This design was run with modified .lib files in place of the original ASAP7 PDK's. Gate delays, capacitances and power were changed (see the excerpt below), so these are not the results of the original ASAP7. The PDK's .lef, .gds and wire RC files are unchanged.

$ cat src/rtl/aes_key_schedule.sv
// rtl/aes_key_schedule.sv - iterative AES-128 key expansion, one round key per handshake
module aes_key_schedule (
   input  logic         clk,
   input  logic         rst,
   input  logic         start,
   input  logic [127:0] key_in,
   output logic [127:0] rk,
   output logic [3:0]   rk_round,
   output logic         rk_valid,
   input  logic         rk_ready,
   output logic         busy,
   output logic         done
);

   typedef enum logic [1:0] {IDLE, PRESENT, SUB} state_t;

   // FIPS-197 forward S-box, indexed by input byte
   localparam logic [7:0] SBOX [256] = '{
      8'h63, 8'h7c, 8'h77, 8'h7b, 8'hf2, 8'h6b, 8'h6f, 8'hc5, 8'h30, 8'h01, 8'h67, 8'h2b, 8'hfe, 8'hd7, 8'hab, 8'h76,
      8'hca, 8'h82, 8'hc9, 8'h7d, 8'hfa, 8'h59, 8'h47, 8'hf0, 8'had, 8'hd4, 8'ha2, 8'haf, 8'h9c, 8'ha4, 8'h72, 8'hc0,
      8'hb7, 8'hfd, 8'h93, 8'h26, 8'h36, 8'h3f, 8'hf7, 8'hcc, 8'h34, 8'ha5, 8'he5, 8'hf1, 8'h71, 8'hd8, 8'h31, 8'h15,
      8'h04, 8'hc7, 8'h23, 8'hc3, 8'h18, 8'h96, 8'h05, 8'h9a, 8'h07, 8'h12, 8'h80, 8'he2, 8'heb, 8'h27, 8'hb2, 8'h75,
      8'h09, 8'h83, 8'h2c, 8'h1a, 8'h1b, 8'h6e, 8'h5a, 8'ha0, 8'h52, 8'h3b, 8'hd6, 8'hb3, 8'h29, 8'he3, 8'h2f, 8'h84,
      8'h53, 8'hd1, 8'h00, 8'hed, 8'h20, 8'hfc, 8'hb1, 8'h5b, 8'h6a, 8'hcb, 8'hbe, 8'h39, 8'h4a, 8'h4c, 8'h58, 8'hcf,
      8'hd0, 8'hef, 8'haa, 8'hfb, 8'h43, 8'h4d, 8'h33, 8'h85, 8'h45, 8'hf9, 8'h02, 8'h7f, 8'h50, 8'h3c, 8'h9f, 8'ha8,
      8'h51, 8'ha3, 8'h40, 8'h8f, 8'h92, 8'h9d, 8'h38, 8'hf5, 8'hbc, 8'hb6, 8'hda, 8'h21, 8'h10, 8'hff, 8'hf3, 8'hd2,
      8'hcd, 8'h0c, 8'h13, 8'hec, 8'h5f, 8'h97, 8'h44, 8'h17, 8'hc4, 8'ha7, 8'h7e, 8'h3d, 8'h64, 8'h5d, 8'h19, 8'h73,
      8'h60, 8'h81, 8'h4f, 8'hdc, 8'h22, 8'h2a, 8'h90, 8'h88, 8'h46, 8'hee, 8'hb8, 8'h14, 8'hde, 8'h5e, 8'h0b, 8'hdb,
      8'he0, 8'h32, 8'h3a, 8'h0a, 8'h49, 8'h06, 8'h24, 8'h5c, 8'hc2, 8'hd3, 8'hac, 8'h62, 8'h91, 8'h95, 8'he4, 8'h79,
      8'he7, 8'hc8, 8'h37, 8'h6d, 8'h8d, 8'hd5, 8'h4e, 8'ha9, 8'h6c, 8'h56, 8'hf4, 8'hea, 8'h65, 8'h7a, 8'hae, 8'h08,
      8'hba, 8'h78, 8'h25, 8'h2e, 8'h1c, 8'ha6, 8'hb4, 8'hc6, 8'he8, 8'hdd, 8'h74, 8'h1f, 8'h4b, 8'hbd, 8'h8b, 8'h8a,
      8'h70, 8'h3e, 8'hb5, 8'h66, 8'h48, 8'h03, 8'hf6, 8'h0e, 8'h61, 8'h35, 8'h57, 8'hb9, 8'h86, 8'hc1, 8'h1d, 8'h9e,
      8'he1, 8'hf8, 8'h98, 8'h11, 8'h69, 8'hd9, 8'h8e, 8'h94, 8'h9b, 8'h1e, 8'h87, 8'he9, 8'hce, 8'h55, 8'h28, 8'hdf,
      8'h8c, 8'ha1, 8'h89, 8'h0d, 8'hbf, 8'he6, 8'h42, 8'h68, 8'h41, 8'h99, 8'h2d, 8'h0f, 8'hb0, 8'h54, 8'hbb, 8'h16
   };

   // Round constant for the round being produced (1..10)
   function automatic logic [7:0] rcon(input logic [3:0] r);
      case (r)
         4'd1:    return 8'h01;
         4'd2:    return 8'h02;
         4'd3:    return 8'h04;
         4'd4:    return 8'h08;
         4'd5:    return 8'h10;
         4'd6:    return 8'h20;
         4'd7:    return 8'h40;
         4'd8:    return 8'h80;
         4'd9:    return 8'h1b;
         4'd10:   return 8'h36;
         default: return 8'h00;
      endcase
   endfunction

   state_t         state_q;
   logic [1:0]     cnt_q;
   logic [127:0]   rk_q;
   logic [3:0]     round_q;
   logic           valid_q;
   logic           busy_q;
   logic           done_q;
   logic [23:0]    temp_q;

   logic [31:0]    rot_word;
   logic [7:0]     sbox_in;
   logic [7:0]     sbox_out;
   logic [31:0]    t_word;
   logic [31:0]    w0_d, w1_d, w2_d, w3_d;
   logic [127:0]   rk_d;

   // Shared S-box: feed byte cnt_q of RotWord(w3), byte 0 being the most significant
   always_comb begin
      rot_word = {rk_q[23:0], rk_q[31:24]};
      case (cnt_q)
         2'd0:    sbox_in = rot_word[31:24];
         2'd1:    sbox_in = rot_word[23:16];
         2'd2:    sbox_in = rot_word[15:8];
         default: sbox_in = rot_word[7:0];
      endcase
      sbox_out = SBOX[sbox_in];
   end

   // Next round key, valid on the last SUB cycle when the fourth S-box byte is live
   always_comb begin
      t_word = {temp_q, sbox_out} ^ {rcon(round_q + 4'd1), 24'h0};
      w0_d   = rk_q[127:96] ^ t_word;
      w1_d   = rk_q[95:64]  ^ w0_d;
      w2_d   = rk_q[63:32]  ^ w1_d;
      w3_d   = rk_q[31:0]   ^ w2_d;
      rk_d   = {w0_d, w1_d, w2_d, w3_d};
   end

   // Control FSM with registered outputs; reset overrides everything
   always_ff @(posedge clk) begin
      if (rst) begin
         state_q <= IDLE;
         cnt_q   <= 2'd0;
         rk_q    <= '0;
         round_q <= 4'd0;
         valid_q <= 1'b0;
         busy_q  <= 1'b0;
         done_q  <= 1'b0;
         temp_q  <= '0;
      end else begin
         done_q <= 1'b0;
         case (state_q)
            IDLE: begin
               if (start) begin
                  rk_q    <= key_in;
                  round_q <= 4'd0;
                  valid_q <= 1'b1;
                  busy_q  <= 1'b1;
                  state_q <= PRESENT;
               end
            end
            PRESENT: begin
               if (rk_ready) begin
                  valid_q <= 1'b0;
                  if (round_q == 4'd10) begin
                     busy_q  <= 1'b0;
                     done_q  <= 1'b1;
                     state_q <= IDLE;
                  end else begin
                     cnt_q   <= 2'd0;
                     state_q <= SUB;
                  end
               end
            end
            SUB: begin
               if (cnt_q == 2'd3) begin
                  rk_q    <= rk_d;
                  round_q <= round_q + 4'd1;
                  valid_q <= 1'b1;
                  state_q <= PRESENT;
               end else begin
                  case (cnt_q)
                     2'd0:    temp_q[23:16] <= sbox_out;
                     2'd1:    temp_q[15:8]  <= sbox_out;
                     default: temp_q[7:0]   <= sbox_out;
                  endcase
                  cnt_q <= cnt_q + 2'd1;
               end
            end
            default: state_q <= IDLE;
         endcase
      end
   end

   assign rk       = rk_q;
   assign rk_round = round_q;
   assign rk_valid = valid_q;
   assign busy     = busy_q;
   assign done     = done_q;

endmodule

$ cat config.mk
export PLATFORM = asap7
export DESIGN_NAME = aes_key_schedule
export DESIGN_NICKNAME = d
export VERILOG_FILES = /design/src/rtl/aes_key_schedule.sv
export SDC_FILE = /design/constraint.sdc
export NUM_CORES = 1
export LEC_CHECK = 0
export BUFFER_PORTS_ARGS = -buffer_cell BUFx2_ASAP7_75t_R
export CORE_ASPECT_RATIO = 1.5
export CORE_UTILIZATION = 40
export CORNER = TC
export DETAILED_ROUTE_END_ITERATION = 8
export SLEW_MARGIN = 20
export SYNTH_ARGS = -nofsm -noshare
export SYNTH_HDL_FRONTEND = slang
export SYNTH_SLANG_ARGS = --single-unit
export TC_NLDM_LIB_FILES = /design/modified/asap7sc7p5t_AO_RVT_TT_nldm_211120.lib /design/modified/asap7sc7p5t_INVBUF_RVT_TT_nldm_220122.lib /design/modified/asap7sc7p5t_OA_RVT_TT_nldm_211120.lib /design/modified/asap7sc7p5t_SIMPLE_RVT_TT_nldm_211120.lib /design/modified/asap7sc7p5t_SEQ_RVT_TT_nldm_220123.lib
$ cat constraint.sdc
# times in ps, capacitances in fF
create_clock -name clk -period 1092 [get_ports clk]
set_input_delay 109.2 -clock clk [delete_from_list [all_inputs] [get_ports clk]]
set_output_delay 109.2 -clock clk [all_outputs]
set_load 3 [all_outputs]
$ cat asap7_excerpts/config.mk
# Some lines of asap7/config.mk
# The design's config.mk overrides what is set with ?=.
export DONT_USE_CELLS          = *x1p*_ASAP7* *xp*_ASAP7*
export DONT_USE_CELLS          += SDF* ICG*
export MIN_ROUTING_LAYER       ?= M2
export MIN_CLK_ROUTING_LAYER   ?= M4
export MAX_ROUTING_LAYER       ?= M7
$ cat asap7_excerpts/tech.lef
# Some lines of asap7/lef/asap7_tech_1x_201209.lef
LAYER M2
  TYPE ROUTING ;
  DIRECTION HORIZONTAL ;
  WIDTH 0.018 ;
  PITCH 0.045 0.036 ;
END M2
LAYER M3
  TYPE ROUTING ;
  DIRECTION VERTICAL ;
  PITCH 0.036 ;
  WIDTH 0.018 ;
END M3
LAYER M4
  TYPE ROUTING ;
  DIRECTION HORIZONTAL ;
  PITCH 0.048 ;
  WIDTH 0.024 ;
END M4
LAYER M5
  TYPE ROUTING ;
  DIRECTION VERTICAL ;
  PITCH 0.048 ;
  WIDTH 0.024 ;
END M5
LAYER M6
  TYPE ROUTING ;
  DIRECTION HORIZONTAL ;
  PITCH 0.064 ;
  WIDTH 0.032 ;
END M6
LAYER M7
  TYPE ROUTING ;
  DIRECTION VERTICAL ;
  PITCH 0.064 ;
  WIDTH 0.032 ;
  TYPE ROUTING ;
  DIRECTION VERTICAL ;
END M7
# Some lines of asap7/lef/asap7sc7p5t_28_R_1x_220121a.lef
SITE asap7sc7p5t
  CLASS CORE ;
  SIZE 0.054 BY 0.270 ;
END asap7sc7p5t
$ cat asap7_excerpts/setRC.tcl
# Some lines of asap7/setRC.tcl
# kohm/um and fF/um, for estimates until the routed wires are extracted.
set_layer_rc -layer M2 -resistance 4.62311E-02 -capacitance 1.84542E-01
set_layer_rc -layer M3 -resistance 3.63251E-02 -capacitance 1.53955E-01
set_layer_rc -layer M4 -resistance 2.03083E-02 -capacitance 1.89434E-01
set_layer_rc -layer M5 -resistance 1.93005E-02 -capacitance 1.71593E-01
set_layer_rc -layer M6 -resistance 1.18619E-02 -capacitance 1.76146E-01
set_layer_rc -layer M7 -resistance 1.25311E-02 -capacitance 1.47030E-01
set_wire_rc -signal -resistance 3.23151E-02 -capacitance 1.73323E-01
set_wire_rc -clock -resistance 5.13971E-02 -capacitance 1.44549E-01
$ cat asap7_excerpts/modified/cells.lib
/* Modified .lib (not the original ASAP7 values) */
/* An excerpt, not the whole library; the values are the modified ones that the flow read. Cells:
   for some kinds of gate, the type with the most instances after synthesis of the first run. It
   also covers part of the worst setup path after layout of the first run. Some of that path's arcs
   have their delay table, with only the index points near the path's slews and loads. Where several
   tables fit an arc's edges, the slowest sets its delay; tables that set no delay on this path are
   left out. The other tables are samples, cut to their first index points. All files have the units
   and conditions of the first. Everything else is left out. */
/* /design/modified/asap7sc7p5t_AO_RVT_TT_nldm_211120.lib (modified) */
library (asap7sc7p5t_AO_RVT_TT_nldm_211120) {
  delay_model : table_lookup;
  capacitive_load_unit (1,ff);
  leakage_power_unit : "1pW";
  time_unit : "1ps";
  voltage_unit : "1V";
  nom_voltage : 0.7;
  lu_table_template (delay_template_7x7_x1) {
    variable_1 : input_net_transition;
    variable_2 : total_output_net_capacitance;
  }
  power_lut_template (power_template_7x7_x1) {
    variable_1 : input_transition_time;
    variable_2 : total_output_net_capacitance;
  }
  cell (AO211x2_ASAP7_75t_R) {
    area : 0.23328;
    pin (Y) {
      direction : output;
      function : "(A1 * A2) + (B) + (C)";
      timing () {
        related_pin : "A1";
        timing_sense : positive_unate;
        timing_type : combinational;
        cell_rise (delay_template_7x7_x1) {
          index_1 ("40, 80, 160");
          index_2 ("11.52, 23.04, 46.08");
          values ( \
            "73.2759, 101.263, 156.662", \
            "85.5232, 113.568, 168.974", \
            "102.553, 130.857, 186.68" \
          );
        }
      }
    }
    pin (A1) {
      direction : input;
      capacitance : 1.01321;
    }
    pin (A2) {
      direction : input;
      capacitance : 0.954677;
    }
    pin (B) {
      direction : input;
      capacitance : 0.91855;
    }
    pin (C) {
      direction : input;
      capacitance : 0.963053;
    }
  }
  cell (AO21x1_ASAP7_75t_R) {
    area : 0.08748;
    leakage_power () {
      value : 109.2;
    }
    pin (Y) {
      direction : output;
      function : "(A1 * A2) + (B)";
      internal_power () {
        related_pin : "B";
        when : "(!A1 * !A2)";
        rise_power (power_template_7x7_x1) {
          index_1 ("5, 10");
          index_2 ("0.72, 1.44");
          values ( \
            "0.0606432, 0.0630756", \
            "0.0581472, 0.0604422" \
          );
        }
      }
    }
    pin (A1) {
      direction : input;
      capacitance : 0.622748;
    }
    pin (A2) {
      direction : input;
      capacitance : 0.638422;
    }
    pin (B) {
      direction : input;
      capacitance : 0.639225;
    }
  }
}
/* /design/modified/asap7sc7p5t_INVBUF_RVT_TT_nldm_220122.lib (modified) */
library (asap7sc7p5t_INVBUF_RVT_TT_nldm_211120) {
  lu_table_template (delay_template_7x7_x1) {
    variable_1 : input_net_transition;
    variable_2 : total_output_net_capacitance;
  }
  cell (BUFx2_ASAP7_75t_R) {
    area : 0.0729;
    leakage_power () {
      value : 75.0343;
    }
    pin (Y) {
      direction : output;
      function : "A";
    }
    pin (A) {
      direction : input;
      capacitance : 0.630449;
    }
  }
  cell (BUFx3_ASAP7_75t_R) {
    area : 0.08748;
    pin (Y) {
      direction : output;
      function : "A";
      timing () {
        related_pin : "A";
        timing_sense : positive_unate;
        timing_type : combinational;
        cell_fall (delay_template_7x7_x1) {
          index_1 ("40, 80, 160");
          index_2 ("11.52, 23.04, 46.08, 92.16");
          values ( \
            "46.4603, 60.66, 88.9133, 145.36", \
            "56.8611, 71.2002, 99.465, 155.917", \
            "71.1813, 85.7456, 114.05, 170.569" \
          );
        }
      }
    }
    pin (A) {
      direction : input;
      capacitance : 0.742916;
    }
  }
  cell (INVx1_ASAP7_75t_R) {
    area : 0.04374;
    leakage_power () {
      value : 53.2052;
    }
    pin (Y) {
      direction : output;
      function : "!A";
    }
    pin (A) {
      direction : input;
      capacitance : 0.700519;
    }
  }
  cell (INVx3_ASAP7_75t_R) {
    area : 0.0729;
    pin (Y) {
      direction : output;
      function : "!A";
      timing () {
        related_pin : "A";
        timing_sense : negative_unate;
        timing_type : combinational;
        cell_rise (delay_template_7x7_x1) {
          index_1 ("40, 80, 160, 320");
          index_2 ("23.04, 46.08, 92.16");
          values ( \
            "40.9629, 66.9026, 119.134", \
            "53.8874, 80.0795, 132.093", \
            "74.2347, 106.407, 158.683", \
            "101.777, 146.496, 210.629" \
          );
        }
      }
    }
    pin (A) {
      direction : input;
      capacitance : 1.99655;
    }
  }
}
/* /design/modified/asap7sc7p5t_OA_RVT_TT_nldm_211120.lib (modified) */
library (asap7sc7p5t_OA_RVT_TT_nldm_211120) {
  lu_table_template (delay_template_7x7_x1) {
    variable_1 : input_net_transition;
    variable_2 : total_output_net_capacitance;
  }
  cell (OA211x2_ASAP7_75t_R) {
    area : 0.11664;
    leakage_power () {
      value : 102.99;
    }
    pin (Y) {
      direction : output;
      function : "(A1 * B * C) + (A2 * B * C)";
      timing () {
        related_pin : "A2";
        timing_sense : positive_unate;
        timing_type : combinational;
        cell_fall (delay_template_7x7_x1) {
          index_1 ("20, 40");
          index_2 ("1.44, 2.88");
          values ( \
            "45.0998, 50.0821", \
            "53.492, 58.4126" \
          );
        }
      }
    }
    pin (A1) {
      direction : input;
      capacitance : 0.702852;
    }
    pin (A2) {
      direction : input;
      capacitance : 0.744348;
    }
    pin (B) {
      direction : input;
      capacitance : 0.567089;
    }
    pin (C) {
      direction : input;
      capacitance : 0.582414;
    }
  }
}
/* /design/modified/asap7sc7p5t_SIMPLE_RVT_TT_nldm_211120.lib (modified) */
library (asap7sc7p5t_SIMPLE_RVT_TT_nldm_211120) {
  lu_table_template (delay_template_7x7_x1) {
    variable_1 : input_net_transition;
    variable_2 : total_output_net_capacitance;
  }
  power_lut_template (power_template_7x7_x1) {
    variable_1 : input_transition_time;
    variable_2 : total_output_net_capacitance;
  }
  cell (AND2x2_ASAP7_75t_R) {
    area : 0.08748;
    leakage_power () {
      value : 73.3951;
    }
    pin (Y) {
      direction : output;
      function : "(A * B)";
      timing () {
        related_pin : "A";
        timing_sense : positive_unate;
        timing_type : combinational;
        cell_rise (delay_template_7x7_x1) {
          index_1 ("5, 10, 20");
          index_2 ("1.44, 2.88, 5.76");
          values ( \
            "18.2481, 21.613, 27.4593", \
            "19.3856, 22.7404, 28.6091", \
            "21.5535, 24.9025, 30.7563" \
          );
        }
      }
    }
    pin (A) {
      direction : input;
      capacitance : 0.608991;
    }
    pin (B) {
      direction : input;
      capacitance : 0.663166;
    }
  }
  cell (MAJx2_ASAP7_75t_R) {
    area : 0.13122;
    leakage_power () {
      value : 208.439;
    }
    pin (Y) {
      direction : output;
      function : "(A * B) + (A * C) + (B * C)";
      timing () {
        related_pin : "A";
        timing_sense : positive_unate;
        timing_type : combinational;
        cell_rise (delay_template_7x7_x1) {
          index_1 ("5, 10");
          index_2 ("1.44, 2.88, 5.76");
          values ( \
            "18.7536, 22.0814, 27.7316", \
            "20.0302, 23.3513, 29.0013" \
          );
        }
      }
    }
    pin (A) {
      direction : input;
      capacitance : 0.579689;
    }
    pin (B) {
      direction : input;
      capacitance : 1.09388;
    }
    pin (C) {
      direction : input;
      capacitance : 0.93024;
    }
  }
  cell (NAND2x1_ASAP7_75t_R) {
    area : 0.08748;
    leakage_power () {
      value : 92.1479;
    }
    pin (Y) {
      direction : output;
      function : "(!A) + (!B)";
      timing () {
        related_pin : "B";
        timing_sense : negative_unate;
        timing_type : combinational;
        cell_fall (delay_template_7x7_x1) {
          index_1 ("80, 160");
          index_2 ("11.52, 23.04");
          values ( \
            "45.8499, 69.6704", \
            "60.1951, 89.4067" \
          );
        }
      }
    }
    pin (A) {
      direction : input;
      capacitance : 1.01989;
    }
    pin (B) {
      direction : input;
      capacitance : 1.02004;
    }
  }
  cell (NOR2x1_ASAP7_75t_R) {
    area : 0.08748;
    leakage_power () {
      value : 44.3139;
    }
    pin (Y) {
      direction : output;
      function : "(!A * !B)";
      timing () {
        related_pin : "A";
        timing_sense : negative_unate;
        timing_type : combinational;
        cell_rise (delay_template_7x7_x1) {
          index_1 ("5, 10, 20");
          index_2 ("0.72, 1.44");
          values ( \
            "6.93212, 9.02769", \
            "8.05518, 10.1673", \
            "9.83828, 12.1885" \
          );
        }
      }
    }
    pin (A) {
      direction : input;
      capacitance : 0.961306;
    }
    pin (B) {
      direction : input;
      capacitance : 0.976493;
    }
  }
  cell (OR3x1_ASAP7_75t_R) {
    area : 0.08748;
    leakage_power () {
      value : 49.3933;
    }
    pin (Y) {
      direction : output;
      function : "(A) + (B) + (C)";
      timing () {
        related_pin : "B";
        timing_sense : positive_unate;
        timing_type : combinational;
        cell_fall (delay_template_7x7_x1) {
          index_1 ("5, 10, 20, 40");
          index_2 ("2.88, 5.76, 11.52");
          values ( \
            "41.7501, 53.3833, 74.9669", \
            "43.0462, 54.6772, 76.2817", \
            "45.751, 57.3838, 79.0044", \
            "50.9181, 62.5888, 84.1982" \
          );
        }
      }
    }
    pin (A) {
      direction : input;
      capacitance : 0.579679;
    }
    pin (B) {
      direction : input;
      capacitance : 0.542001;
    }
    pin (C) {
      direction : input;
      capacitance : 0.542281;
    }
  }
  cell (XNOR2x1_ASAP7_75t_R) {
    area : 0.17496;
    pin (Y) {
      direction : output;
      function : "(A * B) + (!A * !B)";
      timing () {
        related_pin : "A";
        timing_sense : positive_unate;
        timing_type : combinational;
        when : "B";
        cell_fall (delay_template_7x7_x1) {
          index_1 ("80, 160");
          index_2 ("1.44, 2.88, 5.76");
          values ( \
            "37.8061, 42.2731, 50.5731", \
            "47.9869, 52.6594, 61.1154" \
          );
        }
      }
    }
    pin (A) {
      direction : input;
      capacitance : 1.70191;
    }
    pin (B) {
      direction : input;
      capacitance : 1.69831;
    }
  }
  cell (XNOR2x2_ASAP7_75t_R) {
    area : 0.16038;
    leakage_power () {
      value : 205.787;
    }
    pin (Y) {
      direction : output;
      function : "(A * B) + (!A * !B)";
      internal_power () {
        related_pin : "B";
        when : "!A";
        rise_power (power_template_7x7_x1) {
          index_1 ("5, 10, 20");
          index_2 ("1.44, 2.88, 5.76");
          values ( \
            "0.445619, 0.452751, 0.45976", \
            "0.442016, 0.448853, 0.455605", \
            "0.436711, 0.443548, 0.450684" \
          );
        }
      }
    }
    pin (A) {
      direction : input;
      capacitance : 1.08937;
    }
    pin (B) {
      direction : input;
      capacitance : 1.05319;
    }
  }
}
/* /design/modified/asap7sc7p5t_SEQ_RVT_TT_nldm_220123.lib (modified) */
library (asap7sc7p5t_SEQ_RVT_TT_nldm_220123) {
  lu_table_template (delay_template_7x7) {
    variable_1 : input_net_transition;
    variable_2 : total_output_net_capacitance;
  }
  power_lut_template (passive_power_template_7x1) {
    variable_1 : input_transition_time;
  }
  cell (DFFHQNx1_ASAP7_75t_R) {
    area : 0.2916;
    leakage_power () {
      value : 179.195;
    }
    pin (QN) {
      direction : output;
      function : "IQN";
      timing () {
        related_pin : "CLK";
        timing_sense : non_unate;
        timing_type : rising_edge;
        cell_fall (delay_template_7x7) {
          index_1 ("10, 20");
          index_2 ("11.52, 23.04");
          values ( \
            "74.0517, 104.206", \
            "76.6441, 106.793" \
          );
        }
      }
    }
    pin (CLK) {
      direction : input;
      capacitance : 0.536452;
      internal_power () {
        when : "(!D * !QN)";
        fall_power (passive_power_template_7x1) {
          index_1 ("5, 10");
          values ( \
            "0.453331, 0.45062" \
          );
        }
      }
    }
    pin (D) {
      direction : input;
      capacitance : 0.631469;
    }
    ff (IQN,IQNN) {
      clocked_on : "CLK";
      next_state : "!D";
    }
  }
}
# results with the modified .lib
# Use of the excerpt's cells after synthesis of the first run
# synth_cell_usage
lib_cell	count	area_um2
AO21x1	247	21.608
INVx1	167	7.305
DFFHQNx1	163	47.531
BUFx2	159	11.591
AND2x2	133	11.635
OA211x2	113	13.180
NAND2x1	108	9.448
XNOR2x2	100	16.038
OR3x1	77	6.736
AO211x2	24	5.599
NOR2x1	23	2.012
BUFx3	20	1.750
XNOR2x1	4	0.700
MAJx2	2	0.262
INVx3	1	0.073
types not in the excerpt (28)	586	69.926
total	1927	225.392

# Cell delays on the worst setup path of the routed design of the first run
# With extracted wires. A load is pins plus wire; the timer also models wire resistance, so a delay can differ from the table's value at that load.
# layout_path_start
path_type	reg2reg
launch_clk_at_ps	99.3
# layout_arcs
lib_cell	arc	edges	input_wire_delay_ps	input_transition_ps	fanout	load_fF	arc_delay_ps	t_out_ps
DFFHQNx1	CLK->QN	rise->fall	0.0	17.3	23	18.64	93.2	192.5
INVx3	A->Y	fall->rise	3.2	115.0	31	31.46	69.7	265.4
AO211x2	A1->Y	rise->rise	6.3	106.2	19	16.45	101.5	373.1
NAND2x1	B->Y	rise->fall	3.3	100.7	21	20.76	68.1	444.6
BUFx3	A->Y	fall->fall	2.5	110.2	30	28.00	77.0	524.1
AO21x1	A1->Y	fall->fall	9.9	91.3	1	0.72	47.1	581.1
AO21x1	A2->Y	fall->fall	0.1	14.7	1	0.81	26.8	608.0
OA211x2	B->Y	fall->fall	0.1	15.9	1	1.33	48.5	656.5
OA221x2	A1->Y	fall->fall	0.1	19.0	1	0.63	47.0	703.6
OR3x1	B->Y	fall->fall	0.0	15.0	7	8.85	65.2	768.8
XNOR2x1	A->Y	fall->fall	4.6	81.7	3	3.53	44.2	817.6
OA211x2	A2->Y	fall->fall	0.3	39.7	1	0.89	51.5	869.4
OA21x2	A2->Y	fall->fall	0.1	20.2	1	0.90	34.0	903.5
# layout_capture
arrival_ps	903.6
t_required_ps	1183.5
setup_slack_ps	279.9

# results with the modified .lib
==> results of run 1 <==
==> power by group <==
part	internal (W)	leakage (nW)	switching, W
sequential	0.000154	28.4	0.0000147
combinational	0.000127	122	0.000218
clock	0.0000845	6.25	0.0000942
==> cell usage in the layout, fill, tap and decap left out, types with 33 or more instances in the layout <==
cell and instances:
INVx1 166, BUFx2 267, NAND2x1 108, AO22x1 79, OR3x1 77, OA211x2 113, OA21x2 79, AOI21x1 42
AO32x1 40, XNOR2x2 100, DFFHQNx1 163, AND3x1 90, AND2x2 133, AO21x1 246, AND4x1 39, OAI21x1 48
OR4x1 33
==> through the flow <==
| stage | util | cell area, um2 | worst slack, ps |
|---|---|---|---|
| after floorplan | - | 225.4 | 507.2 |
| after global placement | 0.4269 | 238.4 | 317.5 |
| after detailed placement | 0.4269 | 238.4 | 307.4 |
| after CTS | 0.4392 | 245.3 | 297.6 |
| after global routing | 0.4418 | 246.7 | 264.6 |
| final | 0.4418 | 246.7 | 279.9 |
==> worst paths after layout <==
check                              from                  end
hold / removal                 rk_ready      done$_SDFF_PP0_
hold reg to reg     rk[65]$_SDFFE_PP0P_  rk[65]$_SDFFE_PP0P_
setup / recovery  cnt_q[0]$_SDFFE_PP0P_  rk[37]$_SDFFE_PP0P_
setup reg to reg  cnt_q[0]$_SDFFE_PP0P_  rk[37]$_SDFFE_PP0P_
==> synth_stat cells (all sizes together) (6+ instances only) <==
| cell type | number | area [um2] |
|---|---|---|
| AND3 | 90 | 7.873 |
| OR3 | 77 | 6.736 |
| INV | 169 | 7.436 |
| OA21 | 79 | 8.063 |
| AND2 | 133 | 11.63 |
| AOI221 | 6 | 1.225 |
| NOR2 | 23 | 2.012 |
| OR4 | 33 | 3.368 |
| AO221 | 27 | 3.937 |
| OAI21 | 48 | 5.599 |
| DFFHQN | 163 | 47.53 |
| AND5 | 6 | 0.6998 |
| AOI211 | 20 | 3.499 |
| BUF | 186 | 14.39 |
| AND4 | 39 | 3.980 |
| NAND2 | 108 | 9.448 |
| AO32 | 40 | 4.666 |
| AOI21 | 42 | 4.899 |
| AOI22 | 16 | 2.333 |
| AO22 | 79 | 10.37 |
| AO21 | 248 | 21.71 |
| XNOR2 | 104 | 16.74 |
| AO211 | 24 | 5.599 |
| OR2 | 10 | 0.8748 |
| XOR2 | 7 | 1.123 |
| OA31 | 9 | 1.968 |
| OA211 | 113 | 13.18 |
| NAND3 | 9 | 1.443 |
==> cells by family after synthesis <==
| kind of cell | after synthesis | synth area share |
|---|---|---|
| DFF | 163 | 0.2109 |
| AOI/OAI and AO/OA | 763 | 0.3960 |
| adders and majority gates | 2 | 0.001164 |
| and+or+nand+nor | 533 | 0.2159 |
| xor gates and xnor gates | 111 | 0.07924 |
| buffers and inverters | 355 | 0.09684 |
==> metal layers <==
metal | track usage | up-vias | routed length, um
M1 | - | 7217 | -
M2 | 0.2646 | 10910 | 2384
M3 | 0.2880 | 1785 | 3883
M4 | 0.04446 | 358 | 914
M5 | 0.04926 | 14 | 438
M6 | 0 | 6 | 8
M7 | 0.002683 | - | 17
==> layout make-up <==
cell class	instances	area (um2)
fill	2946	311.8
multi-input combinational	1409	156.1
sequential	163	47.53
timing repair buffer	288	22.60
inverter	169	7.465
tap	214	6.240
clock buffer	21	5.934
clock inverter	10	0.9185
==> registers in the layout, indices dropped and copies added (netlist names) <==
signal,cells
rk,128
temp_q,24
rk_round,4
cnt_q,2
state_q,2
busy,1
done,1
rk_valid,1
==> impl_metrics.csv, run 1 <==
group,metric,value,unit
route,drt-total-wl,7645,um
floorplanning,dieArea,664.4,um2
clocking,cts_buffer_depth,2,
clocking,root_buffer,"BUFx8",
hold_path,hp-class,"in2reg",
layout,drive_gt1_frac,0.3932,
synth,ys_ff_latch,163,
sta,fmax,1.231,GHz
floorplanning,initial_core_util,0.4036,
global_routing,grt_pass1_vias,17980,
setup_path,ff2ff_path_depth,12,
status,outcome,"completed",
power,irDropWorstVdd,1.833,mV
setup_path,critical-path-slowest-cell,"AO211x2",
floorplanning,core,558.5,um2
place,placedCellCount,2239,
route,wl_per_cell,3.362,um
synth,synth_cells,1927,
setup_path,crit_chain,"INVx3 -> AO211x2 -> NAND2x1 -> BUFx3 -> AO21x1 -> AO21x1 -> OA211x2 -> OA221x2 -> OR3x1 -> XNOR2x1 -> OA211x2 -> OA21x2",
sta,slew_viol_final,0,
place,portBuffers,266,
setup_path,critPathLaunchType,"flop",
sta,holdWs,35.98,ps
synth,synth_fp_nets,2059,
setup_path,cp.buffers_inverters,2,
floorplanning,die_x,21.38,um
setup_path,slowest_delay,101,ps
sta,fin_setup_tns,0,ps
power,power_per_cell_area,2807,nW/um2
setup_path,cp-end-kind,"flop",
route,viasPerCell,8.921,
clocking,cts_inserted_buffers,17,
global_routing,grtUsageTotal,0.1339,
setup_path,arrival,904,ps
global_routing,grt_pass1_wl,10910,um
hold_path,whs_path_depth,2,
synth,synth_area,225.4,um2
sta,finalSetupViolCount,0,
route,drtIter0Drc,613,
layout,final_cells,2274,
sta,finalCriticalPeriod,812.1,ps
clocking,cts_hold_buf,0,
clocking,cts_tree,"done",
sta,finClkSkew,11.57,ps
power,leakage,156.6,nW
clocking,clk_latency,104,ps
power,total_power,0.0006926,W
setup_path,worst-r2r-setup-slack,280,ps
setup_path,required,1183,ps
run,drv_cap,0,
global_routing,grt_remaining_overflow,0,
floorplanning,die_h,31.07,um
global_routing,grt_max_degree,95,
sta,fin_crit_sh,0.7437,
route,vias,20290,
clocking,cts_setup_buffers,0,
floorplanning,io_pins,267,
setup_path,critPathKind,"reg2reg",
sta,tightest_slew,250.9,ps
clocking,clk_pin_slew_worst_paths,17,ps
setup_path,cp_num_cells,12,
clocking,cts_resized,0,
layout,layout.nets,2180,
synth,ys.flop_type,"DFFHQNx1",
clocking,htreeDepth,4,
route,drtPass1Iterations,6,
sta,rsz0062_at_grt,"no",
floorplanning,fp-row-count,107,
synth,async_flop_share,0,
synth,ys_seq_area_frac,0.2109,
layout,area_delta_synth_final,9.470,%
layout,diodes,0,
route,ant_nets,0,
setup_path,crit_path_max_fanout,31,
clocking,cts.sinks,163,
place,place_congestion,0.6588,
sta,slew_headroom,0.2158,
synth,synth_warnings,1,
synth,ys_types,43,
route,drc,0,
synth,syn_area_per_cell,0.1170,um2
place,dp_hpwl,5510,um
sta,hold_viol,0,
setup_path,cp_top_family,"compound AO/OA/AOI/OAI gates",
Power figures use the tool's default switching activity.
==> inputs of run 2 (changes only) <==
--- a/config.mk
+++ b/config.mk
@@ -5,6 +5,7 @@
 export SDC_FILE = /design/constraint.sdc
 export NUM_CORES = 1
 export LEC_CHECK = 0
+export ABC_AREA = 1
 export BUFFER_PORTS_ARGS = -buffer_cell BUFx2_ASAP7_75t_R
 export CORE_ASPECT_RATIO = 1.5
 export CORE_UTILIZATION = 40
==> constraint.sdc (replaced) <==
# times in ps, capacitances in fF
create_clock -name clk -period 724 [get_ports clk]
set_input_delay 72.4 -clock clk [delete_from_list [all_inputs] [get_ports clk]]
set_output_delay 72.4 -clock clk [all_outputs]
set_load 3 [all_outputs]
# results with the modified .lib
==> run 2 against run 1 <==
Hold slack got worse by 36 ps. Largest cell class unchanged. Register-to-register slack got worse by 190 ps. Worst setup slack got worse by 190 ps. Critical endpoint is now rk[1]$_SDFFE_PP0P_.
==> impl_metrics.csv, run 2 <==
group,metric,value,unit
status,outcome,"completed",
synth,synth_most_common_cell,"NOR2x1",
setup_path,slowest_delay,100,ps
floorplanning,die_x,21.45,um
setup_path,critical_path.most_common_cell,"NOR2x1",
setup_path,required,805,ps
synth,synth_area,227.1,um2
layout,layout.nets,2281,
clocking,cts.sinks,163,
setup_path,cp.buffers_inverters,1,
synth,ys_types,39,
global_routing,grt_remaining_overflow,0,
hold_path,hp-class,"in2reg",
power,leakage,156.7,nW
layout,diodes,0,
clocking,clk_latency,119,ps
floorplanning,core,560.1,um2
setup_path,crit_path_max_fanout,46,
synth,yosysTopAreaCell,"DFFHQNx1",
floorplanning,fp-row-count,107,
layout,n_fill_cell,2968,
sta,finalSetupViolCount,0,
floorplanning,dieArea,669.0,um2
place,place_congestion,0.6427,
route,viasPerCell,7.334,
sta,fin_setup_tns,0,ps
layout,final_cell_mix,"NOR2x1, NAND2x1, BUFx2, INVx1, AO21x1",
layout,area_delta_synth_final,11.07,%
clocking,cts_inserted_buffers,17,
sta,holdWs,0.3407,ps
run,drv_cap,0,
synth,synth_warnings,1,
clocking,htreeDepth,4,
synth,synth_cells,1954,
synth,synth_fp_nets,2086,
setup_path,critical-path-slowest-cell,"DFFHQNx1",
sta,rsz0062_at_grt,"no",
synth,synthTopCellsByCount,"NOR2x1, NAND2x1, INVx1, AO21x1, DFFHQNx1",
floorplanning,io_pins,267,
place,place_ws,128.5,ps
synth,ys.flop_type,"DFFHQNx1",
layout,largest_reg_flops,128,
setup_path,critPathKind,"reg2reg",
route,drtIter0Drc,359,
setup_path,cp-end-kind,"flop",
layout,layout_commonest_cell,"NOR2x1",
sta,slew_headroom,0.1354,
floorplanning,die_h,31.18,um
place,dp_hpwl,5196,um
sta,setup_slack,85.57,ps
place,portBuffers,266,
route,vias,17430,
setup_path,critPathLaunchType,"flop",
route,drt-total-wl,6595,um
sta,finClkSkew,34.68,ps
global_routing,grt_max_degree,98,
sta,hold_viol,0,
sta,fin_crit_sh,0.8818,
route,drtPass1Iterations,4,
synth,synthTopCellsByArea,"DFFHQNx1, NOR2x1, NAND2x1",
clocking,cts_buffer_depth,2,
sta,finalCriticalPeriod,638.4,ps
sta,fmax,1.566,GHz
route,drc,0,
floorplanning,initial_core_util,0.4055,
global_routing,grt_pass1_wl,9528,um
setup_path,worst-r2r-setup-slack,86,ps
setup_path,arrival,719,ps
clocking,clk_pin_slew_worst_paths,20,ps
route,ant_nets,0,
global_routing,grt_pass1_vias,16130,
synth,syn_area_per_cell,0.1162,um2
power,total_power,0.001073,W
synth,async_flop_share,0,
sta,tightest_slew,276.7,ps
sta,slew_viol_final,0,
synth,ys_ff_latch,163,
power,irDropWorstVdd,2.216,mV
route,wl_per_cell,2.776,um
clocking,cts_setup_buffers,0,
setup_path,cp_top_family,"simple AND/OR/NAND/NOR gates",
synth,yosysTopAreaCellShare,0.2093,
clocking,cts_tree,"done",
synth,ys_seq_area_frac,0.2093,
layout,drive_gt1_frac,0.3326,
power,power_per_cell_area,4254,nW/um2
clocking,root_buffer,"BUFx8",
global_routing,grtUsageTotal,0.1170,
run 2: cell count changes after synthesis, moves of 74 or more:
cell and change:
AND2x2 -76, AO21x1 -83, AO22x1 -74, BUFx2 -92
NAND2x1 +178, NOR2x1 +322, NOR3x1 +81, XNOR2x2 -97
XOR2x2 +74
run 2: worst min-delay path, stage by stage:
cell     delay (ps)
BUFx2            19
OAI21x1          15
NOR2x1            9
NOR2x1            8
NOR2x2            6
run 2: final timing paths:
check             cells after the start                     from                 end
setup / recovery                     25    cnt_q[0]$_SDFFE_PP0P_  rk[1]$_SDFFE_PP0P_
hold reg to reg                       1  state_q[1]$_SDFFE_PP0P_     done$_SDFF_PP0_
hold / removal                        5                key_in[7]  rk[7]$_SDFFE_PP0P_
setup reg to reg                     25    cnt_q[0]$_SDFFE_PP0P_  rk[1]$_SDFFE_PP0P_
run 2: kinds of logic after synthesis:
logic type             after synthesis  synth area share
buffers and inverters              321           0.08918
AND/OR/NAND/NOR                    981            0.4578
flip-flops                         163            0.2093
AO/OA/AOI/OAI                      405            0.1844
XOR/XNOR                            84           0.05932
run 2: cell type report:
type	count	area [um2]	area share
multi-input cells	1470	159.3	0.6316
flip-flops and latches	163	47.53	0.1884
repair buffers	286	21.65	0.08584
inverters	211	9.652	0.03827
well taps	214	6.240	0.02474
clock buffers	22	6.167	0.02445
clock inverters	10	1.677	0.006647
run 2: stage by stage:
stage	cells	utilization	cell area, um2
floorplan	1954	-	227.1
global placement	2343	0.4362	244.3
detailed placement	2343	0.4362	244.3
CTS	2376	0.4504	252.2
global route	2376	0.4504	252.2
finish	2376	0.4504	252.2
run 2: what timing repair did:
item | 4_1_cts | 5_1_grt
resized for setup | 0 | 0
endpoints found under the hold margin | 1 | 0
hold buffers | 1 | 0
run 2: power by group:
| group | internal (W) | switching, W | total, W |
|---|---|---|---|
| sequential | 0.000232 | 0.0000237 | 0.000256 |
| combinational | 0.000189 | 0.000347 | 0.000537 |
| clock | 0.000136 | 0.000145 | 0.000280 |
| total | 0.000557 | 0.000516 | 0.00107 |
run 2: routing by layer:
| metal | GRT usage | routed length (um) | share of wire |
|---|---|---|---|
| M6 | 0 | 0 | 0 |
| M2 | 0.2305 | 2220 | 0.34 |
| M3 | 0.2578 | 3454 | 0.52 |
| M7 | 0 | 2 | 0.00030 |
| M4 | 0.03509 | 589 | 0.089 |
| M5 | 0.04235 | 329 | 0.050 |
